### src/rtl/onehot_encoder_8to3_if.sv
// Bus between an 8-line one-hot source and the onehot_encoder_8to3 receiver.
// The master drives the input lines; the slave (the encoder) drives the status and code outputs.
interface onehot_encoder_8to3_if #(
    parameter int WRAP_W = 4
);
    logic [7:0]        signal_i;
    logic [2:0]        signal_o;
    logic              valid;
    logic              multi_hot;
    logic              step;
    logic              seq_error;
    logic [WRAP_W-1:0] wrap_count;

    modport master (
        output signal_i,
        input  signal_o, valid, multi_hot, step, seq_error, wrap_count
    );

    modport slave (
        input  signal_i,
        output signal_o, valid, multi_hot, step, seq_error, wrap_count
    );
endinterface

### src/rtl/onehot_encoder_8to3.sv
// Registered 8-to-3 encoder with a stability filter and optional modulo-8 sequence checking.
// Define ENCODER_SEQCHECK_EN to build the sequence FSM, seq_error and wrap_count; otherwise those outputs are tied to 0.
module onehot_encoder_8to3 #(
    parameter int STABLE_CYCLES = 3,
    parameter int WRAP_W        = 4
) (
    input  logic                  clockpulse,
    input  logic                  clear,
    onehot_encoder_8to3_if.slave  bus
);
    localparam logic [3:0] STABLE = 4'(STABLE_CYCLES);

    logic [7:0] cand;
    logic [7:0] acc;
    logic [3:0] cnt;
    logic [3:0] cnt_next;
    logic       accept;
    logic       valid_accept;
    logic [2:0] code_next;
    logic       multi_next;

    logic [2:0] code_q;
    logic       valid_q;
    logic       multi_q;
    logic       step_q;

    // Acceptance is judged on the post-edge filter state, so STABLE_CYCLES=1 accepts on the first sample.
    always_comb begin
        if (bus.signal_i != cand) begin
            cnt_next = 4'd1;
        end else if (cnt >= STABLE) begin
            cnt_next = STABLE;
        end else begin
            cnt_next = cnt + 4'd1;
        end
        accept       = (cnt_next == STABLE) && (bus.signal_i != acc);
        valid_accept = accept && (bus.signal_i != 8'd0);
        code_next    = 3'd0;
        for (int i = 0; i < 8; i++) begin
            if (bus.signal_i[i]) begin
                code_next = 3'(i);
            end
        end
        multi_next = ($countones(bus.signal_i) > 1);
    end

    always_ff @(posedge clockpulse) begin
        if (clear) begin
            cand    <= 8'd0;
            cnt     <= 4'd0;
            acc     <= 8'd0;
            code_q  <= 3'd0;
            valid_q <= 1'b0;
            multi_q <= 1'b0;
            step_q  <= 1'b0;
        end else begin
            cand   <= bus.signal_i;
            cnt    <= cnt_next;
            step_q <= 1'b0;
            if (accept) begin
                acc <= bus.signal_i;
                if (valid_accept) begin
                    valid_q <= 1'b1;
                    multi_q <= multi_next;
                    code_q  <= code_next;
                    step_q  <= 1'b1;
                end else begin
                    valid_q <= 1'b0;
                    multi_q <= 1'b0;
                end
            end
        end
    end

    assign bus.signal_o  = code_q;
    assign bus.valid     = valid_q;
    assign bus.multi_hot = multi_q;
    assign bus.step      = step_q;

`ifdef ENCODER_SEQCHECK_EN
    typedef enum logic {
        EMPTY,
        LOCKED
    } seq_state_t;

    seq_state_t        state;
    logic [2:0]        prev;
    logic              seq_error_q;
    logic [WRAP_W-1:0] wrap_q;

    // The first valid code only seeds prev; afterwards every valid code must be prev+1 mod 8.
    always_ff @(posedge clockpulse) begin
        if (clear) begin
            state       <= EMPTY;
            prev        <= 3'd0;
            seq_error_q <= 1'b0;
            wrap_q      <= '0;
        end else if (valid_accept) begin
            prev <= code_next;
            if (state == EMPTY) begin
                state <= LOCKED;
            end else begin
                if (code_next != prev + 3'd1) begin
                    seq_error_q <= 1'b1;
                end
                if ((prev == 3'd7) && (code_next == 3'd0)) begin
                    wrap_q <= wrap_q + WRAP_W'(1);
                end
            end
        end
    end

    assign bus.seq_error  = seq_error_q;
    assign bus.wrap_count = wrap_q;
`else
    assign bus.seq_error  = 1'b0;
    assign bus.wrap_count = '0;
`endif
endmodule

### src/flat_wrapper.sv
// flat-port wrapper written by rule: the top's interface ports become plain ports
module onehot_encoder_8to3_flat 
#(
    parameter int STABLE_CYCLES = 3,
    parameter int WRAP_W        = 4
)
  (clockpulse, clear, bus_signal_i, bus_signal_o, bus_valid, bus_multi_hot, bus_step, bus_seq_error, bus_wrap_count);
  onehot_encoder_8to3_if #(.WRAP_W(WRAP_W)) bus_i ();
  input  logic clockpulse;
  input  logic clear;
  input wire logic [$bits(bus_i.signal_i)-1:0] bus_signal_i;
  output wire logic [$bits(bus_i.signal_o)-1:0] bus_signal_o;
  output wire logic [$bits(bus_i.valid)-1:0] bus_valid;
  output wire logic [$bits(bus_i.multi_hot)-1:0] bus_multi_hot;
  output wire logic [$bits(bus_i.step)-1:0] bus_step;
  output wire logic [$bits(bus_i.seq_error)-1:0] bus_seq_error;
  output wire logic [$bits(bus_i.wrap_count)-1:0] bus_wrap_count;
  assign bus_i.signal_i = bus_signal_i;
  assign bus_signal_o = bus_i.signal_o;
  assign bus_valid = bus_i.valid;
  assign bus_multi_hot = bus_i.multi_hot;
  assign bus_step = bus_i.step;
  assign bus_seq_error = bus_i.seq_error;
  assign bus_wrap_count = bus_i.wrap_count;
  onehot_encoder_8to3 #(.STABLE_CYCLES(STABLE_CYCLES), .WRAP_W(WRAP_W)) u_core (.clockpulse(clockpulse), .clear(clear), .bus(bus_i));
endmodule
### config.mk
export PLATFORM = asap7
export DESIGN_NAME = onehot_encoder_8to3_flat
export DESIGN_NICKNAME = d
export VERILOG_FILES = /design/src/rtl/onehot_encoder_8to3_if.sv /design/src/rtl/onehot_encoder_8to3.sv /design/src/flat_wrapper.sv
export SDC_FILE = /design/constraint.sdc
export NUM_CORES = 1
export LEC_CHECK = 0
export ABC_AREA = 1
export BUFFER_PORTS_ARGS = -buffer_cell BUFx2_ASAP7_75t_R
export CAP_MARGIN = 0
export CORE_ASPECT_RATIO = 0.5
export CORE_MARGIN = 1.2
export CORE_UTILIZATION = 55
export CORNER = TC
export DETAILED_ROUTE_END_ITERATION = 12
export GPL_ROUTABILITY_DRIVEN = 0
export PLACE_DENSITY = 0.74
export SLEW_MARGIN = 20
export SYNTH_ARGS = -nofsm -noshare
export SYNTH_HDL_FRONTEND = slang
export SYNTH_SLANG_ARGS = --single-unit
### constraint.sdc
# times in ps, capacitances in fF
create_clock -name clockpulse -period 730 [get_ports clockpulse]
set_clock_uncertainty 15 [all_clocks]
set_input_delay 219 -clock clockpulse [delete_from_list [all_inputs] [get_ports clockpulse]]
set_output_delay 219 -clock clockpulse [all_outputs]
set_load 5 [all_outputs]
# Yosys cells after proc, flatten, opt, wreduce, memory -nomap -nowiden

Index checks and enable logic that the tools add are counted.

Reduce and logical (&&, ||, !) cells: 5
Bitwise logic cells: 1
Multiplexer cells: 11
Equal/unequal tests: 3
Order comparisons: 2
Add/sub/neg operators: 8

Operators by type and width:

| operator                                                               | count |
|---|---|
| 32-bit adder                                                           | 3 |
| 32-bit by 2-bit > comparator with 1-bit output (second input constant) | 1 |
| 8-bit inequality test                                                  | 2 |
| 3-bit 2-to-1 mux                                                       | 4 |
| 1-bit by 1-bit adder with 2-bit output                                 | 4 |
| 4-bit 2-to-1 mux                                                       | 2 |
| 8-bit nonzero test                                                     | 1 |
| 4-bit by 1-bit adder with 4-bit output (second input constant)         | 1 |
| 4-bit by 2-bit equality test with 1-bit output (second input constant) | 1 |
| 4-bit by 2-bit >= comparator with 1-bit output (second input constant) | 1 |
| 2-bit 2-to-1 mux                                                       | 2 |
| 1-bit 2-to-1 mux                                                       | 3 |
| 1-bit logical AND                                                      | 2 |
| 2-bit AND reduction                                                    | 1 |
| 2-bit OR reduction                                                     | 1 |
| 1-bit inverter                                                         | 1 |

Logic and storage cells: 37
Register bits: 26
Input bits: 10
Output and inout bits: 11

# Longest topological paths before layout

Gate-level depths: netlist of run 1.

Depth in word-level cells: 7
Mapped depth: 10
Mapped depth without buffers: 9

# Least setup slack after synthesis of run 1

No wires, ideal clock.

Kind: input to register
Start point: input bus_signal_i[6]
End point: register u_core.code_q[2] (netlist: u_core.bus.signal_o[2])
Slack: 304.6 ps
Buffers on the path: 1
Library setup time: 21.5 ps
Required time: 693.5 ps
Arrival time: 388.9 ps
Stages: 9
Path through: BUFx4f -> XOR2x2 -> NAND2x1 -> INVx1 -> NAND2x1 -> NOR2x1 -> NAND3x2 -> OAI21x1 -> AOI21x1

Cells in the longest elaborated chain, start to end: 6
Elaborated cells between the ends (all ways): 10
Those cells by class: eq/ne: 3; mux: 3; reduce/logical: 4

Ends and longest elaborated chain:

| item                                           | RTL line                  | source |
|---|---|---|
| start, declared                                | flat_wrapper.sv:11        | `input wire logic [$bits(bus_i.signal_i)-1:0] bus_signal_i;` |
| 8-bit inequality test                          | onehot_encoder_8to3.sv:29 | `if (bus.signal_i != cand) begin` |
| 4-bit 2-to-1 mux                               | onehot_encoder_8to3.sv:29 |  |
| 4-bit by 2-bit equality test with 1-bit output | onehot_encoder_8to3.sv:36 | `accept = (cnt_next == STABLE) && (bus.signal_i != acc);` |
| 1-bit logical AND                              | onehot_encoder_8to3.sv:36 |  |
| 1-bit logical AND                              | onehot_encoder_8to3.sv:37 | `valid_accept = accept && (bus.signal_i != 8'd0);` |
| 2-bit AND reduction (no line)                  | -                         |  |
| end signal, assigned                           | onehot_encoder_8to3.sv:65 | `code_q <= code_next;` |
| end, declared                                  | onehot_encoder_8to3.sv:22 | `logic [2:0] code_q;` |

Parallel ways exist; a longest one is shown, timed or not.
A chain may end at the register's enable or synchronous reset.

# Final worst setup path of run 1

Start point: input bus_signal_i[3]
End point: register u_core.acc[7]

Cells in the longest elaborated chain, start to end: 4
Elaborated cells between the ends (all ways): 5
Those cells by class: eq/ne: 3; mux: 1; reduce/logical: 1

Ends and longest elaborated chain:

| item                                           | RTL line                  | source |
|---|---|---|
| 8-bit inequality test                          | onehot_encoder_8to3.sv:29 |  |
| 4-bit 2-to-1 mux                               | onehot_encoder_8to3.sv:29 |  |
| 4-bit by 2-bit equality test with 1-bit output | onehot_encoder_8to3.sv:36 |  |
| 1-bit logical AND (*)                          | onehot_encoder_8to3.sv:36 |  |
| end signal, assigned                           | onehot_encoder_8to3.sv:61 | `acc <= bus.signal_i;` |
| end, declared                                  | onehot_encoder_8to3.sv:14 | `logic [7:0] acc;` |

Mark *: on every way between the ends. The rest lies on a longest branch, timed or not.

==> run summary, run 1 <==
Power per cell area: 3154 nW/um2. Of the synthesized area, sequential elements account for 31.17%. The die covers 79.11 um2. The mean instance size in the synthesized netlist was 0.1305 um2; the number of instances on the worst hold path was 1.

The synthesis-stage register bit count came out at 24. Global routing consumed, over all layers together, 5.324% of the routing resources. The type of the worst setup path was input port to register.

Of the total synthesized cell area, the portion taken by AND, OR, NAND and NOR gates is 25.84%. Summing all multi-input logic gate instances after layout gives 12.70 um2. The critical-path cell with the highest stage delay is OAI21x1_ASAP7_75t_R. The class of the tightest hold or removal check was register to register.

The share of the clock period used by the worst path is 55.54%. The first global-routing pass estimated 552 um of wire. The tools report the post-synthesis cell type count as 29. In this run the register-to-register setup slack is 457 ps. The first detailed-routing pass ran for 2 iterations. The flow ran to the end, and the final reports show no timing, DRC or antenna violations. TritonCTS built the clock tree. The synthesized netlist devotes 17.27% of its cell area to XOR and XNOR gates.

The hold path startpoint was u_core.bus.valid$_SDFFE_PP0P_. The logs give 49 ps for the insertion delay to the later sink of the worst-skew pair and 0 for the post-CTS setup repair buffer count. STA puts the critical path data arrival time at 424 ps. The detailed router finished its first iteration with 13 violations. Biggest cell delay along the critical path: 42 ps.

The path with the worst hold slack has its endpoint at u_core.bus.valid$_SDFFE_PP0P_. Largest driver fanout on the critical path: 9. In the routed layout, each cell is associated on average with a via count of 5.799.

The relative area change from synthesis to final layout came out at 4.936%. The share of final-layout standard cells stronger than drive strength 1 works out to 30.77%. The tools report the post-detailed-route DRC marker count as 0. The dominant combinational cell family by area after synthesis is simple AND/OR/NAND/NOR gates. The tree is rooted in a BUFx2_ASAP7_75t_R. After layout, the minimum clock period comes to 405.5 ps. By area the synthesized netlist is led by DFFHQNx1_ASAP7_75t_R, XOR2x2_ASAP7_75t_R, NOR2x1_ASAP7_75t_R.

The buffer and inverter count on the worst path is 1, and the transition at the pin with the smallest max-transition slack is 111.3 ps. The share of Yosys cell area claimed by the top area cell type is 31.17%, and the max-capacitance violation count is 0. The run gives 65.22% as the worst slew slack as a fraction of its limit.

STA puts the critical path data required time at 748 ps. For this run the aggregate overflow at the end of global routing stands at 0. After synthesis, the share of flip-flops with an asynchronous set or reset is 0%. For the largest net degree at the start of global routing, the log shows 14. The tools report the number of filler instances in the final layout as 199.

Startpoint class of the critical path: an input port. The compound-gate portion of the synthesized area is 13.44%, and the total power consumption of the routed design is 74.32 uW. The tools report the reg-to-reg startpoint as u_core.cand[3]$_SDFF_PP0_. The floorplan step set the die width to 11.44 um.

Pin placement for this block handled 21 I/O pins. The analysis attributes to cell leakage a power of 18.25 nW. The number of nets with antenna violations after routing was 0; the number of nets in the finished design was 193.

The worst register-to-register path ends at u_core.acc[0]$_SDFFE_PP0P_. The count of H-tree levels built during CTS was 1. Kind of cell adding the most delay to the critical path: compound AO/OA/AOI/OAI gates.

For the number of global-route vias before repair, the log shows 1205. The total count of hold-check failures in the final report was 0. The commonest cells after synthesis are INVx1_ASAP7_75t_R, NOR2x1_ASAP7_75t_R, DFFHQNx1_ASAP7_75t_R.

Clock-pin slew was measured on the worst setup and hold paths at 40 ps. For this block, the routed nets add up to 320 um of wire. The detail-routed net length per standard cell was 1.495 um; the area of the core was 38.72 um2. The number of vias in the routed layout was 1241; the diode insertion count for antenna repair was 0. Buffers inserted to repair hold after CTS numbered 0. Setup repair after global routing left no endpoint under its margin.

After Yosys synthesis, full adders, half adders and majority gates account for 0% of the synthesized area. The logs give 997.6 uV for the worst IR drop on VDD and 6.998 um2 for the sequential standard cell area. The logs give 57.98% for the starting density of the core and 2 for the buffer depth of the longest clock path.

DFFHQNx1_ASAP7_75t_R takes more of the synthesized area than any other cell. The tools report the maximum clock rate as 2.466 GHz. Path depth of the worst reg2reg path: 7. Synthesis produced a netlist whose cell count is 172.

Traced cell by cell, the critical path runs through BUFx2 -> XNOR2x1 -> NOR2x1 -> NAND2x1 -> NOR2x1 -> NAND2x1 -> OAI21x1 -> AOI22x1. In this run, CTS created clock tree buffers numbering 3. After routing, the total negative slack on setup checks comes to 0 ps.

For the count of warnings emitted by yosys, the log shows 1. STA classifies the critical path endpoint as a register. The commonest register cell after synthesis was DFFHQNx1_ASAP7_75t_R. The tools report the count of final setup violators as 0. The count of buffers added on input and output ports is 15. The number of pins with negative max-slew slack in the final report is 0, and the vertical die dimension is 6.918 um. The number of cell rows is 16.

After clock tree synthesis, the repair step resized 0 gates. Clock sink count: 24. The detailed placer's ending HPWL is 273.4 um, and the summed instance area of the synthesized netlist is 22.45 um2.
-- worst max path at each step --
stage | to | slack [ps] | start | cells after the start
final | u_core.acc[7]$_SDFFE_PP0P_ | 325 | bus_signal_i[3] | 8
after global routing | u_core.acc[7]$_SDFFE_PP0P_ | 318 | bus_signal_i[2] | 8
after CTS | u_core.acc[7]$_SDFFE_PP0P_ | 327 | bus_signal_i[3] | 8
after detailed placement | u_core.acc[3]$_SDFFE_PP0P_ | 275 | bus_signal_i[3] | 8
after global placement | u_core.acc[2]$_SDFFE_PP0P_ | 277 | bus_signal_i[3] | 8
after floorplan | u_core.bus.signal_o[2]$_SDFFE_PP0P_ | 305 | bus_signal_i[6] | 9
-- metrics by stage --
step           worst slack, ps  instance area [um2]  hold slack, ps  instances  utilization (%)
3_3_place_gp             276.8                23.23           37.29        210            59.98
4_1_cts                  326.7                23.56           36.65        214            60.84
3_5_place_dp             275.4                23.23           37.76        210            59.98
2_1_floorplan            304.6                22.63           35.70        176                -
6_report                 324.5                23.56           35.78        214            60.84
5_1_grt                  317.9                23.56           40.26        214            60.84
-- worst register-to-register path: cells and delay by family, from the launching register on --
| family | cells | stage delay, ps |
|---|---|---|
| AO/OA/AOI/OAI | 2 | 73 |
| AND/OR/NAND/NOR | 4 | 70 |
| flip-flops | 1 | 68 |
| XOR/XNOR | 1 | 31 |
-- area by class of cell --
type                       instances  area share [%]
multi-input combinational        106           53.90
sequential                        24           29.70
inverter                          28           5.446
timing repair buffer              15           4.641
tap                               32           3.960
clock buffer                       4           1.423
tie                                5          0.9282
-- power by group --
group	internal, mW	switching [mW]
Combinational	0.00704	0.00934
Sequential	0.0389	0.000634
Clock	0.00676	0.0116
Total	0.0527	0.0216
-- cell families after synthesis --
kind of cell	after synthesis
buf+inv	41
xor+xnor	24
simple gates	57
compound gates	25
flops	24
other cells	1
-- cell usage in the layout (no fill, tap or decap), types with 4 or more instances in the layout --
master	netlist	final
NAND2x2_ASAP7_75t_R	4	4
INVx1_ASAP7_75t_R	26	26
TIELOx1_ASAP7_75t_R	1	5
NAND2x1_ASAP7_75t_R	12	12
OAI21x1_ASAP7_75t_R	6	6
DFFHQNx1_ASAP7_75t_R	24	24
XNOR2x2_ASAP7_75t_R	6	6
AO21x1_ASAP7_75t_R	6	6
XOR2x2_ASAP7_75t_R	16	16
AOI22x1_ASAP7_75t_R	10	10
AND2x2_ASAP7_75t_R	4	4
NOR2x1_ASAP7_75t_R	26	26
BUFx2_ASAP7_75t_R	6	18
-- metal layers --
metal / vias up / routed length, um / track usage [%]
M4: 9 / 28 / 2.235
M3: 54 / 139 / 9.783
M1: 533 / - / -
M7: - / 0 / 0
M6: 0 / 0 / 0
M5: 0 / 12 / 1.432
M2: 645 / 139 / 12.49
-- registers in the layout, indices dropped and copies added, names as in the netlist --
signal                flops
u_core.bus.step           1
u_core.bus.multi_hot      1
u_core.bus.signal_o       3
u_core.cnt                2
u_core.cand               8
u_core.acc                8
u_core.bus.valid          1
No activity file was read; power rests on OpenSTA's default activity.
==> run 2, diff against run 1 <==
==> constraint.sdc (replaced) <==
# times in ps, capacitances in fF
create_clock -name clockpulse -period 388 [get_ports clockpulse]
set_clock_uncertainty 15 [all_clocks]
set_input_delay 116.4 -clock clockpulse [delete_from_list [all_inputs] [get_ports clockpulse]]
set_output_delay 116.4 -clock clockpulse [all_outputs]
set_load 5 [all_outputs]
==> run 2 against run 1 <==
Effect of this change:
- setup slack got worse by 240 ps
- power grew 89%
- flip-flop and latch count did not move
- first-iteration DRC count grew 23%
- global-route usage grew 0.088 points
- wire length grew 2.5%
- cell area stayed put
- register-to-register slack worse by 340 ps
- cell count did not move
- die area did not move
- largest cell class unchanged
==> run summary, run 2 (synthesis gave the netlist of run 1 again) <==
The share of the clock period used by the worst path works out to 78.26%. Traced cell by cell, the critical path runs through BUFx2 -> XNOR2x1 -> NOR2x1 -> NAND2x1 -> NOR2x1 -> NAND2x1 -> OAI21x1 -> AOI22x1. The run gives 0 (unchanged) as the total count of hold-check failures in the final report. For this design, the slowest cell found on the critical path is OAI21x1_ASAP7_75t_R. The sequential share of power is 53.1% (-0.2 points), and the vertical die dimension is 6.918 um (unchanged). The largest net degree at the start of global routing came out at 14 (unchanged).

For the I/O pin count, the log shows 21 (unchanged). The area of the core is 38.72 um2 (unchanged), and the total wire length is 328 um (+2.5%). The biggest cell delay along the critical path was 40 ps (about the same); the insertion delay to the later sink of the worst-skew pair was 49 ps (about the same). The power per cell area works out to 5954 nW/um2 (+89%). The detail-routed net length per standard cell is 1.533 um (+2.5%), and the max-capacitance violation count is 0 (unchanged). The post-CTS setup repair buffer count was 0 (unchanged). Setup repair after global routing left no endpoint under its margin.

The detailed placer's ending HPWL was 274.1 um (+0.26%). For the post-detailed-route DRC marker count, the log shows 0 (unchanged). Diode insertion count for antenna repair: 0 (unchanged). The total global-route track usage came out at 5.411% (+0.088 points). Clock network fraction of design power: 24.9% (+0.2 points). The class of the tightest hold or removal check is register to register. The largest driver fanout on the critical path came out at 9 (unchanged).

The net switching share of the total power was 29.26% (+0.25 points); the worst setup slack before clock tree synthesis was 35.66 ps (-239.8 ps). The CTS root buffer is BUFx2_ASAP7_75t_R. The clock-pin slew of the registers on the worst-case setup and hold paths is 41 ps (+2 ps). Share of final-layout standard cells stronger than drive strength 1: 30.77% (unchanged). The worst slew slack as a fraction of its limit is 65.68% (+0.46 points). The floorplan die width is 11.44 um (unchanged).

The total overflow reported by the global router came out at 0 (unchanged). The tools report the number of nets in the finished design as 193 (unchanged). The transition at the pin with the smallest max-transition slack came out at 109.8 ps (-1.473 ps). The relative area change from synthesis to final layout works out to 4.936% (unchanged). The worst register-to-register path begins at u_core.cand[0]$_SDFF_PP0_. The tools report the start point of the critical path as bus_signal_i[2]. The clock buffer count from CTS came out at 3 (unchanged). The port buffer count is 15 (unchanged), and the maximum clock rate is 3.293 GHz. The tools report the starting density of the core as 57.98% (unchanged).

The summed negative setup slack over all endpoints came out at 0 ps (unchanged). The type of the worst setup path was input port to register. The internal power is 99.23 uW (+88%), and the number of design-rule violations left by the first detailed-router iteration is 16 (+3). The number of pins with negative max-slew slack in the final report was 0 (unchanged); the worst IR drop on VDD was 1503 uV (+51%). The area enclosed by the die boundary is 79.11 um2 (unchanged). The run gives 2 (unchanged) as the buffer depth of the longest clock path. The number of nets with antenna violations after routing is 0 (unchanged).

The worst hold path begins at u_core.bus.valid$_SDFFE_PP0P_. For the total net switching power, the log shows 41.04 uW (+90%). The tools report the leakage power as 18.25 nW (unchanged). The post-cts resize count was 0 (unchanged); the number of global-route vias before repair was 1289 (+7.0%). The portion of total power attributed to combinational logic is 22.1% (about the same), and the count of final setup violators is 0 (unchanged).

STA classifies the critical path endpoint as a register. Counting I/O delays and the setup requirement, the final critical path takes 303.6 ps. The data arrival time at the worst-slack endpoint was 323 ps (-101 ps); the number of vias per cell was 5.879 (+1.4%). The run gives 1 (unchanged) as the count of H-tree levels built during CTS. The top cell types in the final layout, fill and taps aside, are INVx1_ASAP7_75t_R, NOR2x1_ASAP7_75t_R, DFFHQNx1_ASAP7_75t_R. The number of cell rows is 16 (unchanged), and the number of filler instances in the final layout is 213 (+7.0%).

The required time of the critical path is 407 ps (-342 ps). The global-route wire length before repair was 560 um (+1.4%). The number of iterations in the first detailed-routing pass is 3 (+1). Startpoint class of the critical path: an input port. The flow ran to the end, and the final reports show no timing, DRC or antenna violations.

The tools report the clock sink count as 24 (unchanged). TritonCTS built the clock tree. For the final worst slack, the log shows 84.37 ps (-240.2 ps).

The run gives 1258 (+1.4%) as the number of vias in the routed layout. The post-cts hold buffer count was 0 (unchanged).
run 2: cell counts in the layout (fill, tap and decap cells not counted):
Identical to the previous run, type by type.
run 2: stage by stage:
step | hold WS [ps] | instance area (um2) | util, % | cells | total power, mW
after floorplan | 35.70 | 22.63 | - | 176 | 0.1084
after global placement | 37.29 | 23.23 | 59.98 | 210 | 0.1085
after detailed placement | 37.71 | 23.23 | 59.98 | 210 | 0.1087
after CTS | 36.70 | 23.56 | 60.84 | 214 | 0.1414
after global routing | 40.33 | 23.56 | 60.84 | 214 | 0.1450
final | 35.85 | 23.56 | 60.84 | 214 | 0.1403
run 2: power groups by stage:
stage | sequential, mW | clock [mW] | combinational (mW)
after floorplan | 0.0776 | 0 | 0.0308
after global placement | 0.0777 | 0 | 0.0308
after detailed placement | 0.0778 | 0 | 0.0309
after CTS | 0.0745 | 0.0359 | 0.0310
after global routing | 0.0746 | 0.0378 | 0.0326
final | 0.0745 | 0.0349 | 0.0310
run 2: routing by layer:
metal	global-route usage (%)	part of all wire [%]	routed length [um]	up-vias
M1	-	-	-	534
M2	11.25	44	143	665
M3	10.97	45	146	48
M4	2.235	7.9	26	11
M5	1.856	3.7	12	0
M6	0	0	0	0
M7	0	0	0	-
run 2: final timing paths:
kind         cells past startpoint                             to  slack (ps)
min                              1  u_core.bus.valid$_SDFFE_PP0P_          36
min reg2reg                      1  u_core.bus.valid$_SDFFE_PP0P_          36
max                              8     u_core.acc[3]$_SDFFE_PP0P_          84
max reg2reg                      7     u_core.acc[3]$_SDFFE_PP0P_         115
run 2: cell type report:
class | count | area, um2 | share of cell area (%)
sequential | 24 | 6.998 | 29.70
inverter | 28 | 1.283 | 5.446
multi-input combinational | 106 | 12.70 | 53.90
clock buffer | 4 | 0.3353 | 1.423
timing repair buffer | 15 | 1.094 | 4.641
tie | 5 | 0.2187 | 0.9282
tap | 32 | 0.9331 | 3.960
run 2: worst max-delay path, delay by kind of cell:
kind,cells,cell delay (ps)
AND/OR/NAND/NOR,4,71
XOR/XNOR,1,31
AO/OA/AOI/OAI,2,71
buffers and inverters,1,26
